**config.mk**
```make
export PLATFORM = ihp-sg13g2
export DESIGN_NAME = if_id_buffer_flat
export DESIGN_NICKNAME = d
export VERILOG_FILES = /design/src/rtl/if_id_buffer_if.sv /design/src/rtl/if_id_buffer.sv /design/src/flat_wrapper.sv
export SDC_FILE = /design/constraint.sdc
export NUM_CORES = 1
export LEC_CHECK = 0
export BUFFER_PORTS_ARGS = -buffer_cell sg13g2_buf_4
export CAP_MARGIN = 15
export CORE_MARGIN = 30
export CORE_UTILIZATION = 30
export DETAILED_ROUTE_END_ITERATION = 6
export HOLD_SLACK_MARGIN = 0.06
export SYNTH_ARGS = -nofsm -noshare
export SYNTH_HDL_FRONTEND = slang
export SYNTH_SLANG_ARGS = --single-unit
```
**constraint.sdc**
```tcl
create_clock -name clk -period 14.4 [get_ports clk]
set_input_delay 3.6 -clock clk [delete_from_list [all_inputs] [get_ports clk]]
set_output_delay 3.6 -clock clk [all_outputs]
set_load 0.01 [all_outputs]
```
**src/rtl/if_id_buffer_if.sv**
```systemverilog
// Handshake bundle between fetch, the IF/ID buffer and decode.
//   fetch side : pc_in, instr_in, in_valid -> buffer ; in_ready <- buffer
//   control    : flush -> buffer
//   decode side: out_pc, out_pc4, out_instr, out_valid <- buffer ; out_ready -> buffer
//   status     : occupancy <- buffer
// master: the environment (fetch/decode/control). slave: the buffer itself.
interface if_id_buffer_if #(
    parameter int WIDTH = 32
);
    logic [WIDTH-1:0] pc_in;
    logic [WIDTH-1:0] instr_in;
    logic             in_valid;
    logic             in_ready;
    logic             flush;
    logic [WIDTH-1:0] out_pc;
    logic [WIDTH-1:0] out_pc4;
    logic [WIDTH-1:0] out_instr;
    logic             out_valid;
    logic             out_ready;
    logic [1:0]       occupancy;

    modport master (
        output pc_in, instr_in, in_valid, flush, out_ready,
        input  in_ready, out_pc, out_pc4, out_instr, out_valid, occupancy
    );

    modport slave (
        input  pc_in, instr_in, in_valid, flush, out_ready,
        output in_ready, out_pc, out_pc4, out_instr, out_valid, occupancy
    );
endinterface

```
**src/rtl/if_id_buffer.sv**
```systemverilog
// Two-entry elastic IF/ID pipeline buffer.
// Captures {pc, instr} from fetch, precomputes pc + PC_INC, and presents the
// oldest entry to decode. Valid/ready on both sides; synchronous flush.
// Ports:
//   clk  - rising-edge clock
//   rst  - asynchronous active-high reset
//   bus  - if_id_buffer_if slave modport (fetch/decode handshake, flush, occupancy)
module if_id_buffer #(
    parameter int WIDTH  = 32,
    parameter int PC_INC = 4
) (
    input  logic          clk,
    input  logic          rst,
    if_id_buffer_if.slave bus
);
    logic [WIDTH-1:0] pc_q    [2];
    logic [WIDTH-1:0] pc4_q   [2];
    logic [WIDTH-1:0] instr_q [2];
    logic [1:0]       count;
    logic             rd_ptr;
    logic             wr_ptr;
    logic             push;
    logic             pop;
    logic             not_empty;

    assign not_empty = (count != 2'd0);

    // in_ready depends only on registered count, never on out_ready.
    assign bus.in_ready  = (count != 2'd2);
    assign bus.out_valid = not_empty;
    assign bus.occupancy = count;

    assign push = bus.in_valid & bus.in_ready & ~bus.flush;
    assign pop  = not_empty & bus.out_ready & ~bus.flush;

    // Empty buffer presents all zeros (a NOP) rather than stale entry data.
    always_comb begin
        bus.out_pc    = '0;
        bus.out_pc4   = '0;
        bus.out_instr = '0;
        if (not_empty) begin
            bus.out_pc    = pc_q[rd_ptr];
            bus.out_pc4   = pc4_q[rd_ptr];
            bus.out_instr = instr_q[rd_ptr];
        end
    end

    always_ff @(posedge clk or posedge rst) begin
        if (rst) begin
            count  <= 2'd0;
            rd_ptr <= 1'b0;
            wr_ptr <= 1'b0;
        end else if (bus.flush) begin
            count  <= 2'd0;
            rd_ptr <= 1'b0;
            wr_ptr <= 1'b0;
        end else begin
            if (push) begin
                wr_ptr <= ~wr_ptr;
            end
            if (pop) begin
                rd_ptr <= ~rd_ptr;
            end
            if (push && !pop) begin
                count <= count + 2'd1;
            end else if (pop && !push) begin
                count <= count - 2'd1;
            end
        end
    end

    // Entry storage; contents are left as-is on flush since count gates them.
    always_ff @(posedge clk or posedge rst) begin
        if (rst) begin
            for (int i = 0; i < 2; i++) begin
                pc_q[i]    <= '0;
                pc4_q[i]   <= '0;
                instr_q[i] <= '0;
            end
        end else if (push) begin
            pc_q[wr_ptr]    <= bus.pc_in;
            pc4_q[wr_ptr]   <= bus.pc_in + WIDTH'(PC_INC);
            instr_q[wr_ptr] <= bus.instr_in;
        end
    end
endmodule

```
**src/flat_wrapper.sv**
```systemverilog
// flat-port wrapper written by rule: the top's interface ports become plain ports
module if_id_buffer_flat 
#(
    parameter int WIDTH  = 32,
    parameter int PC_INC = 4
)
  (clk, rst, bus_pc_in, bus_instr_in, bus_in_valid, bus_flush, bus_out_ready, bus_in_ready, bus_out_pc, bus_out_pc4, bus_out_instr, bus_out_valid, bus_occupancy);
  if_id_buffer_if #(.WIDTH(WIDTH)) bus_i ();
  input  logic clk;
  input  logic rst;
  input wire logic [$bits(bus_i.pc_in)-1:0] bus_pc_in;
  input wire logic [$bits(bus_i.instr_in)-1:0] bus_instr_in;
  input wire logic [$bits(bus_i.in_valid)-1:0] bus_in_valid;
  input wire logic [$bits(bus_i.flush)-1:0] bus_flush;
  input wire logic [$bits(bus_i.out_ready)-1:0] bus_out_ready;
  output wire logic [$bits(bus_i.in_ready)-1:0] bus_in_ready;
  output wire logic [$bits(bus_i.out_pc)-1:0] bus_out_pc;
  output wire logic [$bits(bus_i.out_pc4)-1:0] bus_out_pc4;
  output wire logic [$bits(bus_i.out_instr)-1:0] bus_out_instr;
  output wire logic [$bits(bus_i.out_valid)-1:0] bus_out_valid;
  output wire logic [$bits(bus_i.occupancy)-1:0] bus_occupancy;
  assign bus_i.pc_in = bus_pc_in;
  assign bus_i.instr_in = bus_instr_in;
  assign bus_i.in_valid = bus_in_valid;
  assign bus_i.flush = bus_flush;
  assign bus_i.out_ready = bus_out_ready;
  assign bus_in_ready = bus_i.in_ready;
  assign bus_out_pc = bus_i.out_pc;
  assign bus_out_pc4 = bus_i.out_pc4;
  assign bus_out_instr = bus_i.out_instr;
  assign bus_out_valid = bus_i.out_valid;
  assign bus_occupancy = bus_i.occupancy;
  if_id_buffer #(.WIDTH(WIDTH), .PC_INC(PC_INC)) u_core (.clk(clk), .rst(rst), .bus(bus_i));
endmodule
```
* After elaboration in Yosys (flattened, before gate mapping)
Index checks and enable logic that the tools add are counted.
** Storage, ports and cells
- Register bits :: 196
- Input bits :: 69
- Output and inout port bits :: 100
- Word-level logic and storage cells :: 58
** Operators by class
- $add $sub $neg :: 3
- $lt $le $gt $ge :: 3
- Eq/ne operators :: 1
- Multiplexer cells :: 24
- Bitwise logic cells :: 9
- Reductions and logical operators :: 9
** Operators by type and width (number)
- 2-to-1 mux 32 bit :: 13
- bitwise mux 64 bit :: 3
- adder 32 x 3 -> 32 bit (second input constant) :: 1
- demux 32 bit (select 1 bit) :: 1
- 2-to-1 mux 2 bit :: 3
- nonzero test 2 bit :: 3
- AND 1 bit :: 4
- >= comparator 2 bit (second input constant) :: 2
- 2-to-1 mux 1 bit :: 4
- NOT 1 -> 2 bit :: 2
- logical AND 1 bit :: 3
- NOT 1 bit :: 3
- nonzero test 3 bit :: 1
- adder 2 x 1 -> 2 bit (second input constant) :: 1
- logical NOT 1 bit :: 2
- less-than comparator 2 x 1 -> 1 bit (second input constant) :: 1
- != test 2 bit (second input constant) :: 1
- subtractor 2 x 1 -> 2 bit (second input constant) :: 1

* Longest topological paths before layout
Gate-level depths: netlist of the first run.
- Depth after elaboration :: 8
- Depth in mapped cells :: 8
- Depth with buffers taken out :: 5

* Least setup slack after synthesis of the first run
Ideal clock, no wire load.
- Path type :: in2reg
- From :: input bus_pc_in[12]
- To :: register u_core.pc4_q[31] in the netlist's numbering
- Library setup time :: 128 ps
- Arrival time :: 4498 ps
- Required time :: 14272 ps
- Slack :: 9774 ps
- Cell stages on the path :: 7
- Path buffers :: 2
- Path through :: buf_8 nand4_1 buf_4 nor4_2 nand4_1 xor2_1 o21ai_1
** Between the ends
- Cells in the longest elaborated chain, start to end :: 2
** Ends and longest elaborated chain
- start: declaration :: RTL line flat_wrapper.sv:11 : input wire logic [$bits(bus_i.pc_in)-1:0] bus_pc_in;
- adder 32 x 3 -> 32 bit :: RTL line if_id_buffer.sv:82 : pc4_q[wr_ptr] <= bus.pc_in + WIDTH'(PC_INC);
- bitwise mux 64 bit :: RTL line if_id_buffer.sv:82
- end signal: indexed assignment :: RTL line if_id_buffer.sv:82
- end: declaration :: RTL line if_id_buffer.sv:17 : logic [WIDTH-1:0] pc4_q [2];
Every way passes these cells.
A chain may end at the register's enable or synchronous reset.

* Final worst setup path of the first run
- From :: register u_core.count[1], in the netlist u_core.bus.occupancy[1]
- To :: output bus_out_pc4[25]
** Between the ends
- Cells in the longest elaborated chain, start to end :: 2
** Ends and longest elaborated chain
- start: declaration :: RTL line if_id_buffer.sv:19 : logic [1:0] count;
- start signal: assignment :: RTL line if_id_buffer.sv:65 : count <= count + 2'd1;
- start signal: assignment :: RTL line if_id_buffer.sv:67 : count <= count - 2'd1;
- nonzero test 2 bit :: RTL line if_id_buffer.sv:26 : assign not_empty = (count != 2'd0);
- 2-to-1 mux 32 bit :: RTL line if_id_buffer.sv:41 : if (not_empty) begin
- end: declaration :: RTL line flat_wrapper.sv:18 : output wire logic [$bits(bus_i.out_pc4)-1:0] bus_out_pc4;
Every way passes these cells.

==> results of run 1 <==
[path summary, 6_finish.rpt]
path                                         start                  to  cells after the start
setup / recovery           u_core.bus.occupancy[1]     bus_out_pc4[25]                      8
min in group asynchronous                      rst     u_core.pc_q[30]                      2
setup reg to reg           u_core.bus.occupancy[1]     u_core.pc_q[20]                      8
hold / removal                    u_core.pc4_q[12]    u_core.pc4_q[12]                      2
max in group asynchronous                      rst  u_core.instr_q[28]                      7
hold reg to reg                   u_core.pc4_q[12]    u_core.pc4_q[12]                      2
[area by class of cell]
type | count | area share [%]
sequential | 192 | 44.9
multi-input combinational | 630 | 32.2
timing repair buffer | 281 | 15.5
clock buffer | 49 | 7.17
inverter | 8 | 0.208
[flip-flops by register name (all words and copies together) (netlist names)]
signal,cells
u_core.instr_q,64
u_core.pc4_q,64
u_core.pc_q,60
u_core.bus.occupancy,2
u_core.rd_ptr,1
u_core.wr_ptr,1
[cells in the final DEF (no fill, tap or decap), types with 6 or more instances in the layout]
cell type,instances
dfrbpq_1,192
buf_4,168
nand2_1,140
a21oi_1,126
mux2_1,125
buf_1,113
nand2b_1,95
o21ai_1,37
nor2_1,36
buf_8,33
xor2_1,23
buf_16,16
nand4_1,11
nand3_1,10
inv_1,8
xnor2_1,8
and2_1,6
[routing by layer]
metal	GRT usage [%]	vias to the layer above	part of all wire [%]
Metal4	0	0	0.59
Metal5	0	-	0
Metal2	12.6	3313	51
Metal3	9.67	49	48
Metal1	-	3690	-
[per-stage QoR]
stage	setup slack [ns]	power [mW]	hold WS (ns)
2_1_floorplan	7.34	1.09	0.263
3_3_place_gp	9.03	1.18	0.272
3_5_place_dp	8.99	1.18	0.276
4_1_cts	8.64	1.69	0.285
5_1_grt	8.44	1.74	0.294
6_report	8.69	1.67	0.280
[cell families (layout without fill, tap and decap cells)]
logic type / count (synthesis) / in the layout
simple gates: 311 / 311
flops: 192 / 192
compound gates: 163 / 163
mux: 125 / 125
buf+inv: 85 / 338
xor+xnor: 31 / 31
[critical path, cell delays in order, from the launching register on]
cell and delay, ns:
dfrbpq_1 0.22, nor2_1 0.24, buf_1 0.23, buf_1 0.22, buf_1 0.21, buf_1 0.24
buf_1 0.21, a21oi_1 0.07, buf_4 0.09
[power breakdown]
group	internal, mW	total, mW	switching, mW
Sequential	0.899	0.945	0.0459
Clock	0.330	0.499	0.167
Combinational	0.128	0.230	0.102
==> impl_metrics.toml, run 1 <==
[status]
outcome = "finished, violations left"
violations = "max-fanout violations"

[timing]
tightest_slew_ns = 0.661
relSlewSlack_pct = 73.6
timing.fmax_mhz = 175
fin_skew_ns = 0.00899
drv_slew = 0
setup_violations = 0
min_period_over_period_pct = 39.6
rsz0062_at_grt = "false"
setup_tns_ns = 0
hold_viol_final = 0
drv_fanout = 1
fin_crit_ns = 5.71

[synthesis]
synth_top_area_share_pct = 55.7
ys_top_cells_by_area = "dfrbpq_1, mux2_1, a21oi_1, nand2_1, nand2b_1"
synth_area_per_cell_um2 = 18.6
synthTopCellsByCount = "dfrbpq_1, nand2_1, a21oi_1"
synth_flop_cell = "dfrbpq_1"
syn_inst = 907
synth_simple_gate_area_share_pct = 15.1
synth_top_area_cell = "dfrbpq_1"
yosysWarningCount = 1
synth.most_common_cell = "dfrbpq_1"
synth_comb_area_leader = "simple AND/OR/NAND/NOR gates"
synth_seq_cells = 192
synth_area_um2 = 16900
synth_xor_area_share_pct = 2.66
syn_nets = 976
synth.distinct_cells = 25
synth_compound_area_share_pct = 8.76
synth_mux_area_share_pct = 13.4
yosysSeqAreaShare_pct = 55.7

[grt]
grt_pass1_wl_mm = 56.3
grt_pass1_vias = 7665
grt_max_degree = 17
grt_overflow = 0
grt_usage_pct = 5.50
grt_antenna_before_repair = 0

[finish]
antenna_cells = 0
drive_gt1_share_pct = 19.0
utilization_pct = 37.8
fin_area_um2 = 21000
nFillCells = 3388
multi_input_area_um2 = 6750
syn_to_final_growth_pct = 24.2
final_cells = 1160
seqCellArea_um2 = 9410
nets = 1231

[job]
cap_viol_max_count = 0

[die]
rows = 62
taps = 0
start_util_pct = 30.4
die_y_um = 297
ios = 169
die_area_um2 = 88400
dieWidth_um = 297
core_area_um2 = 55500

[clock_network]
numCtsBuffers = 49
cts_hold_buffers = 0
h-tree-depth = 5
clkTransAtPathRegs_ns = 0.03
clock_latency_ns = 0.37
clockRootBuffer = "buf_8"
cts_buffer_depth = 3
post_cts_resized = 0
cts_setup_buffers = 0
cts_tree = "built"
cts.sinks = 192

[placement]
finalWeightedCongestion = 0.541
placed_cells = 1111
dp_hpwl_mm = 29.6
io_buffers = 168
place_area_um2 = 19500

[detailed_routing]
ant_nets = 0
drcViolationCount = 0
drt-metal2-wl_mm = 19.3
dr_wl_metal4_um = 222
drtPass1Iterations = 4
viasPerCell = 6.08
route.vias.total = 7052
wl_per_cell_um = 32.4
drt_wl_total_mm = 37.6
wl_metal3_mm = 18.1
drtIter0Drc = 300

[worst_setup_path]
critPathCaptureType = "output pin"
crit_type = "reg -> out"
rrSetupSlack_ns = 12.41
cp-start-kind = "flip-flop"
crit_arrival_ns = 2.11
path_max_fanout = 8
worstPathRequired_ns = 10.80

[power_and_ir_drop]
p_leak_nw = 2320
power_density_nw_per_um2 = 79.9
peakVddDrop_mv = 0.921

[hold_path]
hold_class = "reg -> reg"
Note: power is estimated with default switching activity, not from simulation.
==> run 2: changes to the inputs <==
==> constraint.sdc (replaced) <==
create_clock -name clk -period 5.8 [get_ports clk]
set_input_delay 1.45 -clock clk [delete_from_list [all_inputs] [get_ports clk]]
set_output_delay 1.45 -clock clk [all_outputs]
set_load 0.01 [all_outputs]
==> run 2 against run 1 <==
  * The flow still finishes with violations (max-fanout violations)
  * Largest cell class unchanged
  * Critical path depth increased by 2
  * Core utilization hardly changed
  * Highest routed layer is now Metal5
  * Sequential power grew 150%
  * First-iteration DRC count decreased by 5.0%
  * Cell count increased by 0.17%
  * Power is 150% higher
  * Hold slack better by 0.0021 ns
  * Clock power grew 150%
  * Critical path type unchanged
  * Final area about the same
  * Setup slack got worse by 6.3 ns
  * Clock-buffer cell count unchanged
  * Global-route usage increased by 0.11 points
==> impl_metrics.toml, run 2 (synthesized netlist as in run 1, its figures left out) <==
[timing]
timing.fmax_mhz = 290
hold_viol_final = 0
tightest_slew_ns = 0.700
setup_violations = 0
fin_skew_ns = 0.00909
rsz0062_at_grt = "false"
fin_crit_ns = 3.44
relSlewSlack_pct = 72.1
drv_slew = 0
setup_tns_ns = 0
fin_ws_ns = 2.36
min_period_over_period_pct = 59.4
drv_fanout = 1

[worst_setup_path]
cpPeakStageDelay_ns = 0.25
crit_type = "reg -> out"
timing.rr.end = "u_core.instr_q[37]"
r2r_start = "u_core.bus.occupancy[1]"
critPathCaptureType = "output pin"
path_max_fanout = 8
worstPathRequired_ns = 4.35
crit_top_cell = "buf_1"
crit_path_start = "u_core.rd_ptr"
crit_arrival_ns = 1.99
cp-start-kind = "flip-flop"
crit_chain = "buf_1 -> buf_1 -> buf_1 -> buf_1 -> buf_1 -> buf_1 -> buf_1 -> nand2_1 -> a21oi_1 -> buf_4"
crit_slowest_cell = "dfrbpq_1"
r2r_cells = 7
rrSetupSlack_ns = 3.94
critPathCapture = "bus_out_instr[9]"

[die]
die_y_um = 297
die_area_um2 = 88400
rows = 62
taps = 0
dieWidth_um = 297
core_area_um2 = 55500
ios = 169
start_util_pct = 30.4

[hold_path]
hold_class = "reg -> reg"
worstHoldStart = "u_core.pc4_q[26]"

[grt]
grt_usage_pct = 5.61
grt_pass1_vias = 7570
grt_max_degree = 17
grt_antenna_before_repair = 0
grt_pass1_wl_mm = 57.1
grt_overflow = 0

[detailed_routing]
ant_nets = 0
drt-metal2-wl_mm = 19.2
wl_per_cell_um = 32.8
drtIter0Drc = 285
drcViolationCount = 0
route.vias.total = 7086
drt_wl_total_mm = 38.1
drtPass1Iterations = 4
viasPerCell = 6.10
wl_metal3_mm = 18.6
routed.top_layer = "Metal5"
dr_wl_metal4_um = 353

[finish]
nets = 1233
antenna_cells = 0
layout_commonest_cell = "dfrbpq_1"
layout_common_cells = "dfrbpq_1, buf_4, nand2_1"
drive_gt1_share_pct = 18.9
fin_area_um2 = 21000
multi_input_area_um2 = 6750
syn_to_final_growth_pct = 24.2
utilization_pct = 37.8
seqCellArea_um2 = 9410
top_regs = "u_core.instr_q: 64 flops, u_core.pc4_q: 64 flops, u_core.pc_q: 60 flops"
nFillCells = 3416

[placement]
io_buffers = 168
dp_hpwl_mm = 30.3
place_area_um2 = 19500
finalWeightedCongestion = 0.541
pre_cts_ws_ns = 2.63

[job]
cap_viol_max_count = 0

[status]
violations = "max-fanout violations"
outcome = "finished, violations left"

[clock_network]
cts_setup_buffers = 0
cts_buffer_depth = 3
clkTransAtPathRegs_ns = 0.03
numCtsBuffers = 49
cts_tree = "built"
cts.sinks = 192
clockRootBuffer = "buf_8"
post_cts_resized = 0
clock_latency_ns = 0.37
cts_hold_buffers = 0
h-tree-depth = 5

[power_and_ir_drop]
power_density_nw_per_um2 = 198
p_leak_nw = 2310
peakVddDrop_mv = 3.71
[run 2: cell types whose count changed in the layout (fill, tap and decap cells not counted), sizes merged]
| cell | delta |
|---|---|
| buf | +2 |
[run 2: how the worst min path moves through the flow]
stage / endpoint / slack [ns] / depth (start not counted)
after global routing: u_core.pc_q[23] / 0.30 / 2
after global placement: u_core.pc4_q[23] / 0.27 / 2
final: u_core.pc4_q[26] / 0.28 / 2
after floorplan: u_core.pc4_q[10] / 0.26 / 2
after CTS: u_core.pc4_q[23] / 0.28 / 2
after detailed placement: u_core.pc4_q[8] / 0.28 / 2
[run 2: power breakdown]
group	internal (mW)	switching [mW]
combinational	0.318	0.256
sequential	2.23	0.117
clock	0.819	0.419
total	3.37	0.791
[run 2: cell type report]
class | instances | share of cell area [%]
multi-input cells | 630 | 32.2
repair buffers | 283 | 15.6
flip-flops and latches | 192 | 44.8
clock buffers | 49 | 7.17
inverters | 8 | 0.208
[run 2: routing by layer]
| layer | up-vias | GRT usage (%) |
|---|---|---|
| Metal5 | - | 0 |
| Metal4 | 4 | 0 |
| Metal3 | 76 | 9.90 |
| Metal2 | 3298 | 12.8 |
| Metal1 | 3708 | - |
[run 2: through the flow]
step,hold WS (ns),instances,power (mW)
6_report,0.283,1162,4.16
5_1_grt,0.295,1162,4.33
4_1_cts,0.284,1162,4.19
3_5_place_dp,0.276,1113,2.94
3_3_place_gp,0.272,1113,2.93
2_1_floorplan,0.263,907,2.70
[run 2: critical path, delay by kind of cell (launching register included)]
kind	cells	cell delay [ns]
compound gates	1	0.10
flops	1	0.25
simple gates	1	0.08
buf+inv	8	1.19
==> run 3: changes to the inputs <==
==> constraint.sdc (replaced) <==
create_clock -name clk -period 3.4 [get_ports clk]
set_input_delay 0.85 -clock clk [delete_from_list [all_inputs] [get_ports clk]]
set_output_delay 0.85 -clock clk [all_outputs]
set_load 0.01 [all_outputs]
==> run 3 against run 2 <==
  * Highest routed layer is now Metal4
  * Clock skew down 0.0045 ns
  * Final area up 0.55%
  * The flow still finishes with violations (max-fanout violations)
  * Power is 71% higher
  * Critical endpoint is now bus_out_pc[31]
  * Register-to-register slack lost 2.4 ns
==> impl_metrics.toml, run 3 (synthesized netlist as in run 1, its figures left out) <==
[timing]
setup_violations = 0
tightest_slew_ns = 0.722
hold_viol_final = 0
timing.fmax_mhz = 395
whs_ns = 0.281
drv_fanout = 1
relSlewSlack_pct = 71.2
setup_tns_ns = 0
drv_slew = 0
rsz0062_at_grt = "false"
min_period_over_period_pct = 74.4
fin_crit_ns = 2.53
fin_skew_ns = 0.00456

[finish]
layout_commonest_cell = "dfrbpq_1"
nets = 1244
syn_to_final_growth_pct = 24.9
utilization_pct = 38.0
nFillCells = 3416
top_regs = "u_core.instr_q: 64 flops, u_core.pc4_q: 64 flops, u_core.pc_q: 60 flops"
fin_area_um2 = 21100
drive_gt1_share_pct = 19.9
antenna_cells = 0
layout_common_cells = "dfrbpq_1, buf_4, nand2_1"

[hold_path]
hold_class = "reg -> reg"
worstHoldPathCells = 2

[clock_network]
post_cts_resized = 0
cts_buffer_depth = 3
clkTransAtPathRegs_ns = 0.03
cts_tree = "built"
cts_hold_buffers = 0
h-tree-depth = 5
cts_setup_buffers = 0
cts.sinks = 192
clockRootBuffer = "buf_8"
numCtsBuffers = 49
clock_latency_ns = 0.37

[detailed_routing]
route.vias.total = 7113
drtPass1Iterations = 6
ant_nets = 0
drt_wl_total_mm = 38.3
wl_per_cell_um = 32.7
drcViolationCount = 0
drtIter0Drc = 277
viasPerCell = 6.06

[die]
die_area_um2 = 88400
start_util_pct = 30.4
core_area_um2 = 55500
taps = 0
ios = 169
dieWidth_um = 297
rows = 62
die_y_um = 297

[placement]
io_buffers = 168
dp_hpwl_mm = 30.4
finalWeightedCongestion = 0.547
place_area_um2 = 19600

[grt]
grt_pass1_vias = 7571
grt_overflow = 0
grt_max_degree = 17
grt_pass1_wl_mm = 56.9
grt_usage_pct = 5.62
grt_antenna_before_repair = 0

[worst_setup_path]
worstPathRequired_ns = 2.55
r2r_cells = 8
path_max_fanout = 8
critPathCaptureType = "output pin"
rrSetupSlack_ns = 1.56
crit_slowest_cell = "dfrbpq_1"
crit_arrival_ns = 1.68
crit_chain = "buf_1 -> buf_1 -> buf_1 -> nand2_1 -> a21oi_1 -> buf_4"
crit_type = "reg -> out"
cpPeakStageDelay_ns = 0.26
cp-start-kind = "flip-flop"
crit_top_cell = "buf_1"

[power_and_ir_drop]
power_density_nw_per_um2 = 336
power.total_mw = 7.10
p_leak_nw = 2300
peakVddDrop_mv = 4.45

[status]
outcome = "finished, violations left"
violations = "max-fanout violations"

[job]
cap_viol_max_count = 0
==> run 3: cell types whose count changed in the layout (fill, tap and decap cells not counted), sizes merged <==
cell,change
buf,+11
==> run 3: worst paths after layout <==
kind | to | startpoint
max in group asynchronous | u_core.pc_q[57] | rst
hold / removal | u_core.pc4_q[25] | u_core.pc4_q[25]
min in group asynchronous | u_core.instr_q[59] | rst
setup reg to reg | u_core.pc4_q[41] | u_core.bus.occupancy[1]
hold reg to reg | u_core.pc4_q[25] | u_core.pc4_q[25]
setup / recovery | bus_out_pc[31] | u_core.rd_ptr
==> run 3: stage by stage <==
step / instances / worst slack [ns]
final: 1173 / 0.870
after global routing: 1173 / 0.640
after CTS: 1173 / 0.772
after detailed placement: 1124 / 0.837
after global placement: 1123 / 0.902
after floorplan: 907 / 0.687
==> run 3: where the power goes <==
part	total, mW	internal, mW	switching [mW]
Clock	2.11	1.40	0.708
Combinational	0.986	0.548	0.438
Sequential	4.01	3.81	0.198
Total	7.10	5.75	1.34
==> run 3: cell type report <==
type | instances | area (um2) | area share (%)
Multi-Input combinational cell | 630 | 6750 | 32.0
Sequential cell | 192 | 9410 | 44.6
Timing Repair Buffer | 294 | 3390 | 16.1
Inverter | 8 | 45.4 | 0.215
Clock buffer | 49 | 1500 | 7.13
==> run 3: worst max-delay path, delay by kind of cell (launching register included) <==
family	cells	cell delay, ns
and+or+nand+nor	1	0.08
AOI/OAI and AO/OA	1	0.20
DFF	1	0.26
buffers and inverters	4	0.76
==> run 3: metal layers <==
layer	wire length, um	track usage (%)
Metal4	513	0.0765
Metal3	18600	9.86
Metal5	0	0
Metal2	19200	12.8
